### src/rtl/regfile_x31z.sv
// 32 x DATA_W LEGv8 integer register file: two combinational read ports, one synchronous write port, X31 hard-wired to zero.
// Optional build macro REGFILE_BYPASS_EN adds same-cycle write-through forwarding to both read ports.
module regfile_x31z #(
    parameter int DATA_W   = 64,
    parameter int ADDR_W   = 5,
    parameter int ZERO_REG = 31
) (
    input  logic              clk,
    input  logic              rst_n,
    input  logic              we3,
    input  logic [ADDR_W-1:0] ra1,
    input  logic [ADDR_W-1:0] ra2,
    input  logic [ADDR_W-1:0] wa3,
    input  logic [DATA_W-1:0] wd3,
    output logic [DATA_W-1:0] rd1,
    output logic [DATA_W-1:0] rd2
);

    localparam int NREG = 2 ** ADDR_W;
    localparam logic [ADDR_W-1:0] ZERO_ADDR = ADDR_W'(ZERO_REG);

    logic [DATA_W-1:0] regs [NREG];

    // The zero register gets no flop; every other entry resets to its own index.
    for (genvar i = 0; i < NREG; i++) begin : g_reg
        if (i == ZERO_REG) begin : g_zero
            assign regs[i] = '0;
        end else begin : g_store
            logic [DATA_W-1:0] q;

            always_ff @(posedge clk or negedge rst_n) begin
                if (!rst_n) begin
                    q <= DATA_W'(i);
                end else if (we3 && (wa3 == ADDR_W'(i))) begin
                    q <= wd3;
                end
            end

            assign regs[i] = q;
        end
    end

    logic fwd1;
    logic fwd2;

`ifdef REGFILE_BYPASS_EN
    // Forwarding is suppressed during reset so reads show the reset image.
    always_comb begin
        fwd1 = rst_n && we3 && (wa3 != ZERO_ADDR) && (ra1 == wa3);
        fwd2 = rst_n && we3 && (wa3 != ZERO_ADDR) && (ra2 == wa3);
    end
`else
    always_comb begin
        fwd1 = 1'b0;
        fwd2 = 1'b0;
    end
`endif

    always_comb begin
        rd1 = regs[ra1];
        rd2 = regs[ra2];
        if (fwd1) rd1 = wd3;
        if (fwd2) rd2 = wd3;
        if (ra1 == ZERO_ADDR) rd1 = '0;
        if (ra2 == ZERO_ADDR) rd2 = '0;
    end

endmodule

### config.mk
export PLATFORM = asap7
export DESIGN_NAME = regfile_x31z
export DESIGN_NICKNAME = d
export VERILOG_FILES = /design/src/rtl/regfile_x31z.sv
export SDC_FILE = /design/constraint.sdc
export NUM_CORES = 2
export LEC_CHECK = 0
export BUFFER_PORTS_ARGS = -buffer_cell BUFx3_ASAP7_75t_R
export CAP_MARGIN = 10
export CORE_MARGIN = 2
export CORE_UTILIZATION = 35
export CORNER = TC
export CTS_CLUSTER_SIZE = 24
export DETAILED_ROUTE_END_ITERATION = 12
export SLEW_MARGIN = 20
export SYNTH_ARGS = -nofsm -noshare
export SYNTH_HDL_FRONTEND = slang
export SYNTH_SLANG_ARGS = --single-unit
### constraint.sdc
# times in ps, capacitances in fF
create_clock -name clk -period 330 [get_ports clk]
set_input_delay 16.5 -clock clk [delete_from_list [all_inputs] [get_ports clk]]
set_output_delay 16.5 -clock clk [all_outputs]
set_load 5 [all_outputs]
### asap7_excerpts/config.mk
# Excerpt of asap7/config.mk
# A value set with ?= is a default, which the design's own settings replace.
export DONT_USE_CELLS          = *x1p*_ASAP7* *xp*_ASAP7*
export DONT_USE_CELLS          += SDF* ICG*
export IO_PLACER_H             ?= M4
export IO_PLACER_V             ?= M5
export PLACE_DENSITY ?= 0.60
export MIN_ROUTING_LAYER       ?= M2
export MIN_CLK_ROUTING_LAYER   ?= M4
export MAX_ROUTING_LAYER       ?= M7
### asap7_excerpts/tech.lef
# Excerpt of asap7/lef/asap7_tech_1x_201209.lef
LAYER M2
  TYPE ROUTING ;
  DIRECTION HORIZONTAL ;
  WIDTH 0.018 ;
  PITCH 0.045 0.036 ;
END M2
LAYER M3
  TYPE ROUTING ;
  DIRECTION VERTICAL ;
  PITCH 0.036 ;
  WIDTH 0.018 ;
END M3
LAYER M4
  TYPE ROUTING ;
  DIRECTION HORIZONTAL ;
  PITCH 0.048 ;
  WIDTH 0.024 ;
END M4
LAYER M5
  TYPE ROUTING ;
  DIRECTION VERTICAL ;
  PITCH 0.048 ;
  WIDTH 0.024 ;
END M5
LAYER M6
  TYPE ROUTING ;
  DIRECTION HORIZONTAL ;
  PITCH 0.064 ;
  WIDTH 0.032 ;
END M6
LAYER M7
  TYPE ROUTING ;
  DIRECTION VERTICAL ;
  PITCH 0.064 ;
  WIDTH 0.032 ;
  TYPE ROUTING ;
  DIRECTION VERTICAL ;
END M7
# Excerpt of asap7/lef/asap7sc7p5t_28_R_1x_220121a.lef
SITE asap7sc7p5t
  CLASS CORE ;
  SIZE 0.054 BY 0.270 ;
END asap7sc7p5t
### asap7_excerpts/setRC.tcl
# Excerpt of asap7/setRC.tcl
# kohm/um and fF/um, for estimates until the routed wires are extracted.
set_layer_rc -layer M2 -resistance 4.62311E-02 -capacitance 1.84542E-01
set_layer_rc -layer M3 -resistance 3.63251E-02 -capacitance 1.53955E-01
set_layer_rc -layer M4 -resistance 2.03083E-02 -capacitance 1.89434E-01
set_layer_rc -layer M5 -resistance 1.93005E-02 -capacitance 1.71593E-01
set_layer_rc -layer M6 -resistance 1.18619E-02 -capacitance 1.76146E-01
set_layer_rc -layer M7 -resistance 1.25311E-02 -capacitance 1.47030E-01
set_wire_rc -signal -resistance 3.23151E-02 -capacitance 1.73323E-01
set_wire_rc -clock -resistance 5.13971E-02 -capacitance 1.44549E-01
### asap7_excerpts/cells.lib
/* An excerpt, not the whole library; the values are those that the flow read. It holds, for a
   selection of cell families, the type with the most instances after synthesis. It also covers part
   of the worst setup path after layout. Delay tables are given for some arcs of that path. Of an
   arc's conditions, only those that set its delay on the path are kept. Units and nominal
   conditions, the same in each file, are given once. Other cells, attributes and tables are
   omitted. */
/* asap7/lib/NLDM/asap7sc7p5t_AO_RVT_TT_nldm_211120.lib.gz */
library (asap7sc7p5t_AO_RVT_TT_nldm_211120) {
  delay_model : table_lookup;
  capacitive_load_unit (1,ff);
  leakage_power_unit : "1pW";
  time_unit : "1ps";
  voltage_unit : "1V";
  nom_temperature : 25;
  nom_voltage : 0.7;
  operating_conditions (PVT_0P7V_25C) {
    process : 1;
    temperature : 25;
    voltage : 0.7;
  }
  cell (AO21x1_ASAP7_75t_R) {
    area : 0.08748;
    leakage_power () {
      value : 121.333;
    }
    pin (Y) {
      direction : output;
      function : "(A1 * A2) + (B)";
    }
    pin (A1) {
      direction : input;
      capacitance : 0.556025;
      rise_capacitance : 0.556025;
      fall_capacitance : 0.547479;
    }
    pin (A2) {
      direction : input;
      capacitance : 0.57002;
      rise_capacitance : 0.57002;
      fall_capacitance : 0.56961;
    }
    pin (B) {
      direction : input;
      capacitance : 0.570737;
      rise_capacitance : 0.56451;
      fall_capacitance : 0.570737;
    }
  }
}
/* asap7/lib/NLDM/asap7sc7p5t_INVBUF_RVT_TT_nldm_220122.lib.gz */
library (asap7sc7p5t_INVBUF_RVT_TT_nldm_211120) {
  lu_table_template (delay_template_7x7_x1) {
    variable_1 : input_net_transition;
    variable_2 : total_output_net_capacitance;
  }
  cell (BUFx6f_ASAP7_75t_R) {
    area : 0.1458;
    pin (Y) {
      direction : output;
      function : "A";
      timing () {
        related_pin : "A";
        timing_sense : positive_unate;
        timing_type : combinational;
        cell_fall (delay_template_7x7_x1) {
          index_1 ("5, 10, 20, 40, 80, 160, 320");
          index_2 ("2.88, 5.76, 11.52, 23.04, 46.08, 92.16, 184.32");
          values ( \
            "15.8558, 18.1043, 21.8641, 28.5753, 41.4033, 66.7055, 117.228", \
            "17.6858, 19.9362, 23.7036, 30.4251, 43.2495, 68.5685, 119.083", \
            "21.2604, 23.4789, 27.2467, 33.9522, 46.7578, 72.028, 122.543", \
            "27.2737, 29.6023, 33.501, 40.2615, 53.0502, 78.4474, 128.971", \
            "35.5785, 38.1133, 42.1747, 49.1103, 61.9839, 87.2891, 137.748", \
            "46.8189, 49.6562, 54.0969, 61.3466, 74.2953, 99.6163, 150.213", \
            "62.2754, 65.5446, 70.569, 78.3292, 91.6669, 116.761, 167" \
          );
        }
      }
    }
    pin (A) {
      direction : input;
      capacitance : 1.20287;
      rise_capacitance : 1.20169;
      fall_capacitance : 1.20287;
    }
  }
}
/* asap7/lib/NLDM/asap7sc7p5t_OA_RVT_TT_nldm_211120.lib.gz */
library (asap7sc7p5t_OA_RVT_TT_nldm_211120) {
  lu_table_template (delay_template_7x7_x1) {
    variable_1 : input_net_transition;
    variable_2 : total_output_net_capacitance;
  }
  cell (OA211x2_ASAP7_75t_R) {
    area : 0.11664;
    pin (Y) {
      direction : output;
      function : "(A1 * B * C) + (A2 * B * C)";
      timing () {
        related_pin : "C";
        timing_sense : positive_unate;
        timing_type : combinational;
        when : "(A1 * A2 * B)";
        cell_fall (delay_template_7x7_x1) {
          index_1 ("5, 10, 20, 40, 80, 160, 320");
          index_2 ("1.44, 2.88, 5.76, 11.52, 23.04, 46.08, 92.16");
          values ( \
            "37.0058, 41.0607, 47.5157, 58.1901, 77.7215, 115.512, 190.652", \
            "38.6479, 42.7264, 49.1665, 59.8445, 79.4002, 117.215, 192.336", \
            "42.104, 46.1781, 52.5883, 63.3702, 82.926, 120.724, 195.861", \
            "49.774, 53.8421, 60.2916, 71.0875, 90.6308, 128.458, 203.58", \
            "64.0913, 68.2256, 74.6866, 85.4773, 104.973, 142.811, 217.838", \
            "86.499, 91.0953, 98.195, 109.334, 129.061, 166.855, 241.953", \
            "118.42, 123.889, 131.769, 143.737, 163.894, 201.632, 276.585" \
          );
        }
      }
    }
    pin (A1) {
      direction : input;
      capacitance : 0.488092;
      rise_capacitance : 0.483123;
      fall_capacitance : 0.488092;
    }
    pin (A2) {
      direction : input;
      capacitance : 0.516908;
      rise_capacitance : 0.516651;
      fall_capacitance : 0.516908;
    }
    pin (B) {
      direction : input;
      capacitance : 0.393812;
      rise_capacitance : 0.393812;
      fall_capacitance : 0.387549;
    }
    pin (C) {
      direction : input;
      capacitance : 0.404454;
      rise_capacitance : 0.404454;
      fall_capacitance : 0.395856;
    }
  }
}
/* asap7/lib/NLDM/asap7sc7p5t_SEQ_RVT_TT_nldm_220123.lib */
library (asap7sc7p5t_SEQ_RVT_TT_nldm_220123) {
  cell (DFFASRHQNx1_ASAP7_75t_R) {
    area : 0.37908;
    leakage_power () {
      value : 288.555;
    }
    pin (QN) {
      direction : output;
      function : "IQN";
    }
    pin (CLK) {
      direction : input;
      capacitance : 0.462899;
      rise_capacitance : 0.462899;
      fall_capacitance : 0.461096;
    }
    pin (D) {
      direction : input;
      capacitance : 0.561679;
      rise_capacitance : 0.561679;
      fall_capacitance : 0.558755;
    }
    pin (RESETN) {
      direction : input;
      capacitance : 0.73979;
      rise_capacitance : 0.73979;
      fall_capacitance : 0.737324;
    }
    pin (SETN) {
      direction : input;
      capacitance : 1.07945;
      rise_capacitance : 1.07724;
      fall_capacitance : 1.07945;
    }
    ff (IQN,IQNN) {
      clear : "!SETN";
      clocked_on : "CLK";
      next_state : "!D";
      preset : "!RESETN";
    }
  }
}
/* asap7/lib/NLDM/asap7sc7p5t_SIMPLE_RVT_TT_nldm_211120.lib.gz */
library (asap7sc7p5t_SIMPLE_RVT_TT_nldm_211120) {
  lu_table_template (delay_template_7x7_x1) {
    variable_1 : input_net_transition;
    variable_2 : total_output_net_capacitance;
  }
  cell (NOR2x1_ASAP7_75t_R) {
    area : 0.08748;
    leakage_power () {
      value : 82.0628;
    }
    pin (Y) {
      direction : output;
      function : "(!A * !B)";
    }
    pin (A) {
      direction : input;
      capacitance : 1.00136;
      rise_capacitance : 0.963743;
      fall_capacitance : 1.00136;
    }
    pin (B) {
      direction : input;
      capacitance : 1.01718;
      rise_capacitance : 1.01718;
      fall_capacitance : 1.01471;
    }
  }
  cell (OR4x1_ASAP7_75t_R) {
    area : 0.10206;
    pin (Y) {
      direction : output;
      function : "(A) + (B) + (C) + (D)";
      timing () {
        related_pin : "C";
        timing_sense : positive_unate;
        timing_type : combinational;
        cell_fall (delay_template_7x7_x1) {
          index_1 ("5, 10, 20, 40, 80, 160, 320");
          index_2 ("0.72, 1.44, 2.88, 5.76, 11.52, 23.04, 46.08");
          values ( \
            "35.9731, 40.037, 46.6531, 57.6871, 77.3839, 115.103, 189.812", \
            "37.0221, 41.0928, 47.6996, 58.7343, 78.4318, 116.153, 190.878", \
            "39.0437, 43.1296, 49.7185, 60.7637, 80.4681, 118.192, 192.902", \
            "42.902, 46.9748, 53.553, 64.5761, 84.3151, 121.999, 196.723", \
            "48.9047, 53.1594, 59.9944, 71.2785, 91.1183, 128.847, 203.599", \
            "57.799, 62.252, 69.3914, 80.9664, 101.113, 139.253, 214.079", \
            "72.4638, 77.395, 85.0351, 97.0847, 117.632, 155.857, 231.049" \
          );
        }
      }
    }
    pin (A) {
      direction : input;
      capacitance : 0.596175;
      rise_capacitance : 0.596175;
      fall_capacitance : 0.592498;
    }
    pin (B) {
      direction : input;
      capacitance : 0.551855;
      rise_capacitance : 0.541074;
      fall_capacitance : 0.551855;
    }
    pin (C) {
      direction : input;
      capacitance : 0.547777;
      rise_capacitance : 0.537029;
      fall_capacitance : 0.547777;
    }
    pin (D) {
      direction : input;
      capacitance : 0.567232;
      rise_capacitance : 0.554792;
      fall_capacitance : 0.567232;
    }
  }
}
## The excerpt's cells in the synthesized netlist

Cells by type:

| cell type | number | area of all instances (sq um) |
|---|---|---|
| AO21x1 | 2693 | 235.584 |
| NOR2x1 | 2058 | 180.034 |
| DFFASRHQNx1 | 1984 | 752.095 |
| OA211x2 | 1405 | 163.879 |
| OR4x1 | 180 | 18.371 |
| BUFx6f | 13 | 1.895 |
| other types (29) | 5417 | 455.100 |
| all cells | 13750 | 1806.958 |

## Slew, load and delay along the final worst setup path

With extracted wires. A load is pins plus wire; the timer also models wire resistance, so a delay can differ from the table's value at that load.

| launch | value |
|---|---|
| path kind | register to output |
| launch clock arrival | 134.6 ps |

Arcs:

| cell type | pins | edge in and out | input wire delay (ps) | input slew (ps) | fanout | load (fF) | arc delay (ps) |
|---|---|---|---|---|---|---|---|
| DFFASRHQNx1 | CLK -> QN | rise -> rise | 0.0 | 16.6 | 3 | 2.58 | 67.1 |
| BUFx3 | A -> Y | rise -> rise | 0.2 | 37.1 | 1 | 1.20 | 24.4 |
| NAND2x1 | A -> Y | rise -> fall | 0.1 | 9.0 | 1 | 0.47 | 7.8 |
| OA211x2 | C -> Y | fall -> fall | 0.0 | 13.2 | 1 | 0.80 | 37.9 |
| OR4x1 | C -> Y | fall -> fall | 0.1 | 15.0 | 1 | 2.41 | 46.3 |
| OA211x2 | B -> Y | fall -> fall | 0.7 | 27.8 | 1 | 0.76 | 41.2 |
| AO21x2 | B -> Y | fall -> fall | 0.1 | 13.0 | 1 | 3.19 | 31.1 |
| BUFx6f | A -> Y | fall -> fall | 1.3 | 19.5 | 1 | 5.35 | 22.6 |

| at the end point | value |
|---|---|
| arrival time | 416.3 ps |
| required time | 313.5 ps |
| setup slack | -102.8 ps |

==> flow_metrics.tcl <==
set metrics [dict create \
    power.switching_fraction_pct 32.0 \
    finClkSkew_ps 0 \
    synth.distinct_cells 35 \
    syn2layout_area_growth_pct 16.9 \
    setup_viol 128 \
    wl_per_cell_um 3.68 \
    routed_via_density 8.69 \
    fillers 25400 \
    regMostFlops "g.g_store.q" \
    diodes 0 \
    place_inst 16500 \
    clk_latency_ps 129 \
    grt_pass1_wl_um 88400 \
    arrival_ps 416 \
    initial_core_util_pct 35.2 \
    coreArea_um2 5130 \
    drc_errors 0 \
    overflow 0 \
    design.portCount 210 \
    hpwl_um 43600 \
    max_freq_mhz 2310 \
    largest_reg_flops 1984 \
    wl_m3_um 31400 \
    path_buf_inv 2 \
    layout_common_cells "2669 x AO21x1, 2058 x NOR2x1, 1984 x DFFASRHQNx1, 1984 x TIEHIx1, 1405 x OA211x2" \
    gp_congestion 0.611 \
    htree_num_levels 3 \
    ir_drop_v 0.00692 \
    drv_cap 0 \
    clock-sinks 1984 \
    path_common_cell "OA211x2" \
    cts_tree "built" \
    violations "negative setup slack" \
    crit_slowest_cell "DFFASRHQNx1" \
    seq_area_um2 752 \
    syn_inst 13800 \
    cts_buffers 117 \
    clk_pin_slew_ps 17 \
    hold_slack_ps 23.0 \
    ys_ff_latch 1984 \
    yosys_most_used_dff "DFFASRHQNx1" \
    power.internal_mw 17.7 \
    layout.cells.non_filler 17600 \
    fin_crit_sh_pct 131 \
    num_rows 265 \
    hold_viol_final 0 \
    die_y_um 75.9 \
    grt_pass1_vias 123000 \
    grt_use_total_pct 12.9 \
    hp-class "input port to flop" \
    reg_top3 "g.g_store.q x1984" \
    cts_root_buffer "BUFx16f" \
    p_leak_nw 1510 \
    setup_tns_ps -9760 \
    critPathMaxFanout 3 \
    dr.pass1.iters 5 \
    final_common_cell "AO21x1" \
    die_area_um2 5750 \
    powerDensity_nw_per_um2 12400 \
    drt-initial-drc-count 4837 \
    drv_slew 0 \
    clk_path_buf_depth 4 \
    ys_seq_area_share_pct 41.6 \
    multi_input_area_um2 908 \
    syn_area_per_cell_um2 0.131 \
    synthArstFlopShare_pct 100 \
    critPathLaunchType "flop" \
    critPathKind "flop to output port" \
    rsz0062_at_grt "yes" \
    slew_headroom_pct 25.0 \
    min_period_ps 433 \
    ant_nets 0 \
    nets 16800 \
    grt_max_degree 119 \
    tightest_slew_ps 240 \
    status "finished, violations left" \
    crit_path_end_kind "output port" \
    yosys_warnings 1 \
    p_sw_mw 8.35 \
    crit_required_ps 314 \
    drive_above_1_share_pct 29.3 \
    wl_m4_um 9780 \
    slowest_delay_ps 67 \
    p_seq_share_pct 40.8 \
    cp_cell_sequence "BUFx3 > NAND2x1 > OA211x2 > OR4x1 > OA211x2 > AO21x2 > BUFx6f" \
    comb_power_share_pct 33.2 \
    wirelength_m2_um 21900 \
    fin_ws_ps -103 \
    cp_top_family "compound AO/OA/AOI/OAI gates" \
    num_vias 153000 \
    pre_cts_slack_ps -45.2 \
    die_w_um 75.9 \
    synth_area_um2 1810 \
    clockPowerShare_pct 26.0 \
    drt-total-wl_um 64700 \
    port_buffers 209 \
]
==> cells by family (layout without fill, tap and decap cells) <==
kind of cell / Yosys count / count (layout) / share of synthesized area, %
AO/OA/AOI/OAI: 4907 / 4907 / 27.9
buffers and inverters: 2309 / 3355 / 8.19
flip-flops: 1984 / 1984 / 41.6
other: 1 / 1984 / 0.00242
AND/OR/NAND/NOR: 4549 / 4549 / 22.2
==> power groups by stage <==
stage | Combinational, mW | Sequential, mW | Clock (mW)
floorplan | 6.41 | 10.6 | 0
global placement | 7.60 | 10.9 | 0
detailed placement | 7.67 | 10.8 | 0
CTS | 8.44 | 10.6 | 6.77
global route | 9.03 | 10.7 | 6.99
finish | 8.68 | 10.6 | 6.78
==> metrics by stage <==
step | power (mW) | cell area [um2] | util [%]
2_1_floorplan | 17.0 | 1890 | -
3_3_place_gp | 18.5 | 1970 | 38.4
3_5_place_dp | 18.5 | 1970 | 38.4
4_1_cts | 25.8 | 2100 | 40.9
5_1_grt | 26.7 | 2110 | 41.1
6_report | 26.1 | 2110 | 41.1
==> synth_stat cells, drive strengths merged (31+ instances only) <==
cell type	count	area (um2)
NOR2	2058	180
AO21	2693	236
AND2	510	44.6
OR4	180	18.4
INV	886	38.8
OA33	59	8.60
OAI22	71	10.4
BUF	1423	109
AOI21	87	10.1
AO221	88	12.8
OR3	189	16.5
OA211	1405	164
AOI211	110	19.2
NAND2	1335	117
DFFASRHQN	1984	752
OR2	156	13.6
AND3	64	5.60
OA21	253	25.8
OAI21	90	10.5
OR5	31	3.62
==> layer usage <==
metal | GRT usage (%) | share of wire, %
M7 | 0.0285 | 0.029
M6 | 0 | 0.017
M5 | 2.06 | 2.6
M4 | 3.97 | 15
M2 | 30.2 | 34
M3 | 26.3 | 48
==> path summary, 6_finish.rpt <==
check	endpoint	depth (start not counted)	slack, ps	from
setup / recovery	rd1[4]	7	-103	g_reg[9].g_store.q[4]$_DFFE_PN0P_
hold / removal	g_reg[5].g_store.q[31]$_DFFE_PN0P_	6	23	wd3[31]
setup reg to reg	g_reg[18].g_store.q[23]$_DFFE_PN0P_	5	153	g_reg[18].g_store.q[23]$_DFFE_PN0P_
hold reg to reg	g_reg[29].g_store.q[23]$_DFFE_PN0P_	2	77	g_reg[29].g_store.q[23]$_DFFE_PN0P_
max in group asynchronous	g_reg[19].g_store.q[0]$_DFFE_PN1P_	8	94	rst_n
min in group asynchronous	g_reg[5].g_store.q[10]$_DFFE_PN0P_	6	39	rst_n
==> cell type report <==
type	count	area share [%]
Tap cell	797	1.10
Clock inverter	34	0.155
Multi-Input combinational cell	9456	43.0
Inverter	886	1.87
Tie cell	1984	4.11
Clock buffer	176	2.81
Timing Repair Buffer	2259	11.4
Sequential cell	1984	35.6
==> worst register-to-register path, delay by kind of cell, from the launching register on <==
family / cells / stage delay [ps]
AO/OA/AOI/OAI: 1 / 19
buffers and inverters: 3 / 63
flip-flops: 1 / 68
AND/OR/NAND/NOR: 1 / 11
==> what timing repair did <==
item / CTS / global route
endpoints found under the hold margin: 3875 / 0
gates resized for setup: 232 / 9
pin swaps: 406 / 174
setup buffers: 350 / 108
endpoints found under the setup margin: 128 / 128
hold buffers: 402 / 0
Note: power is estimated with default switching activity, not from simulation.
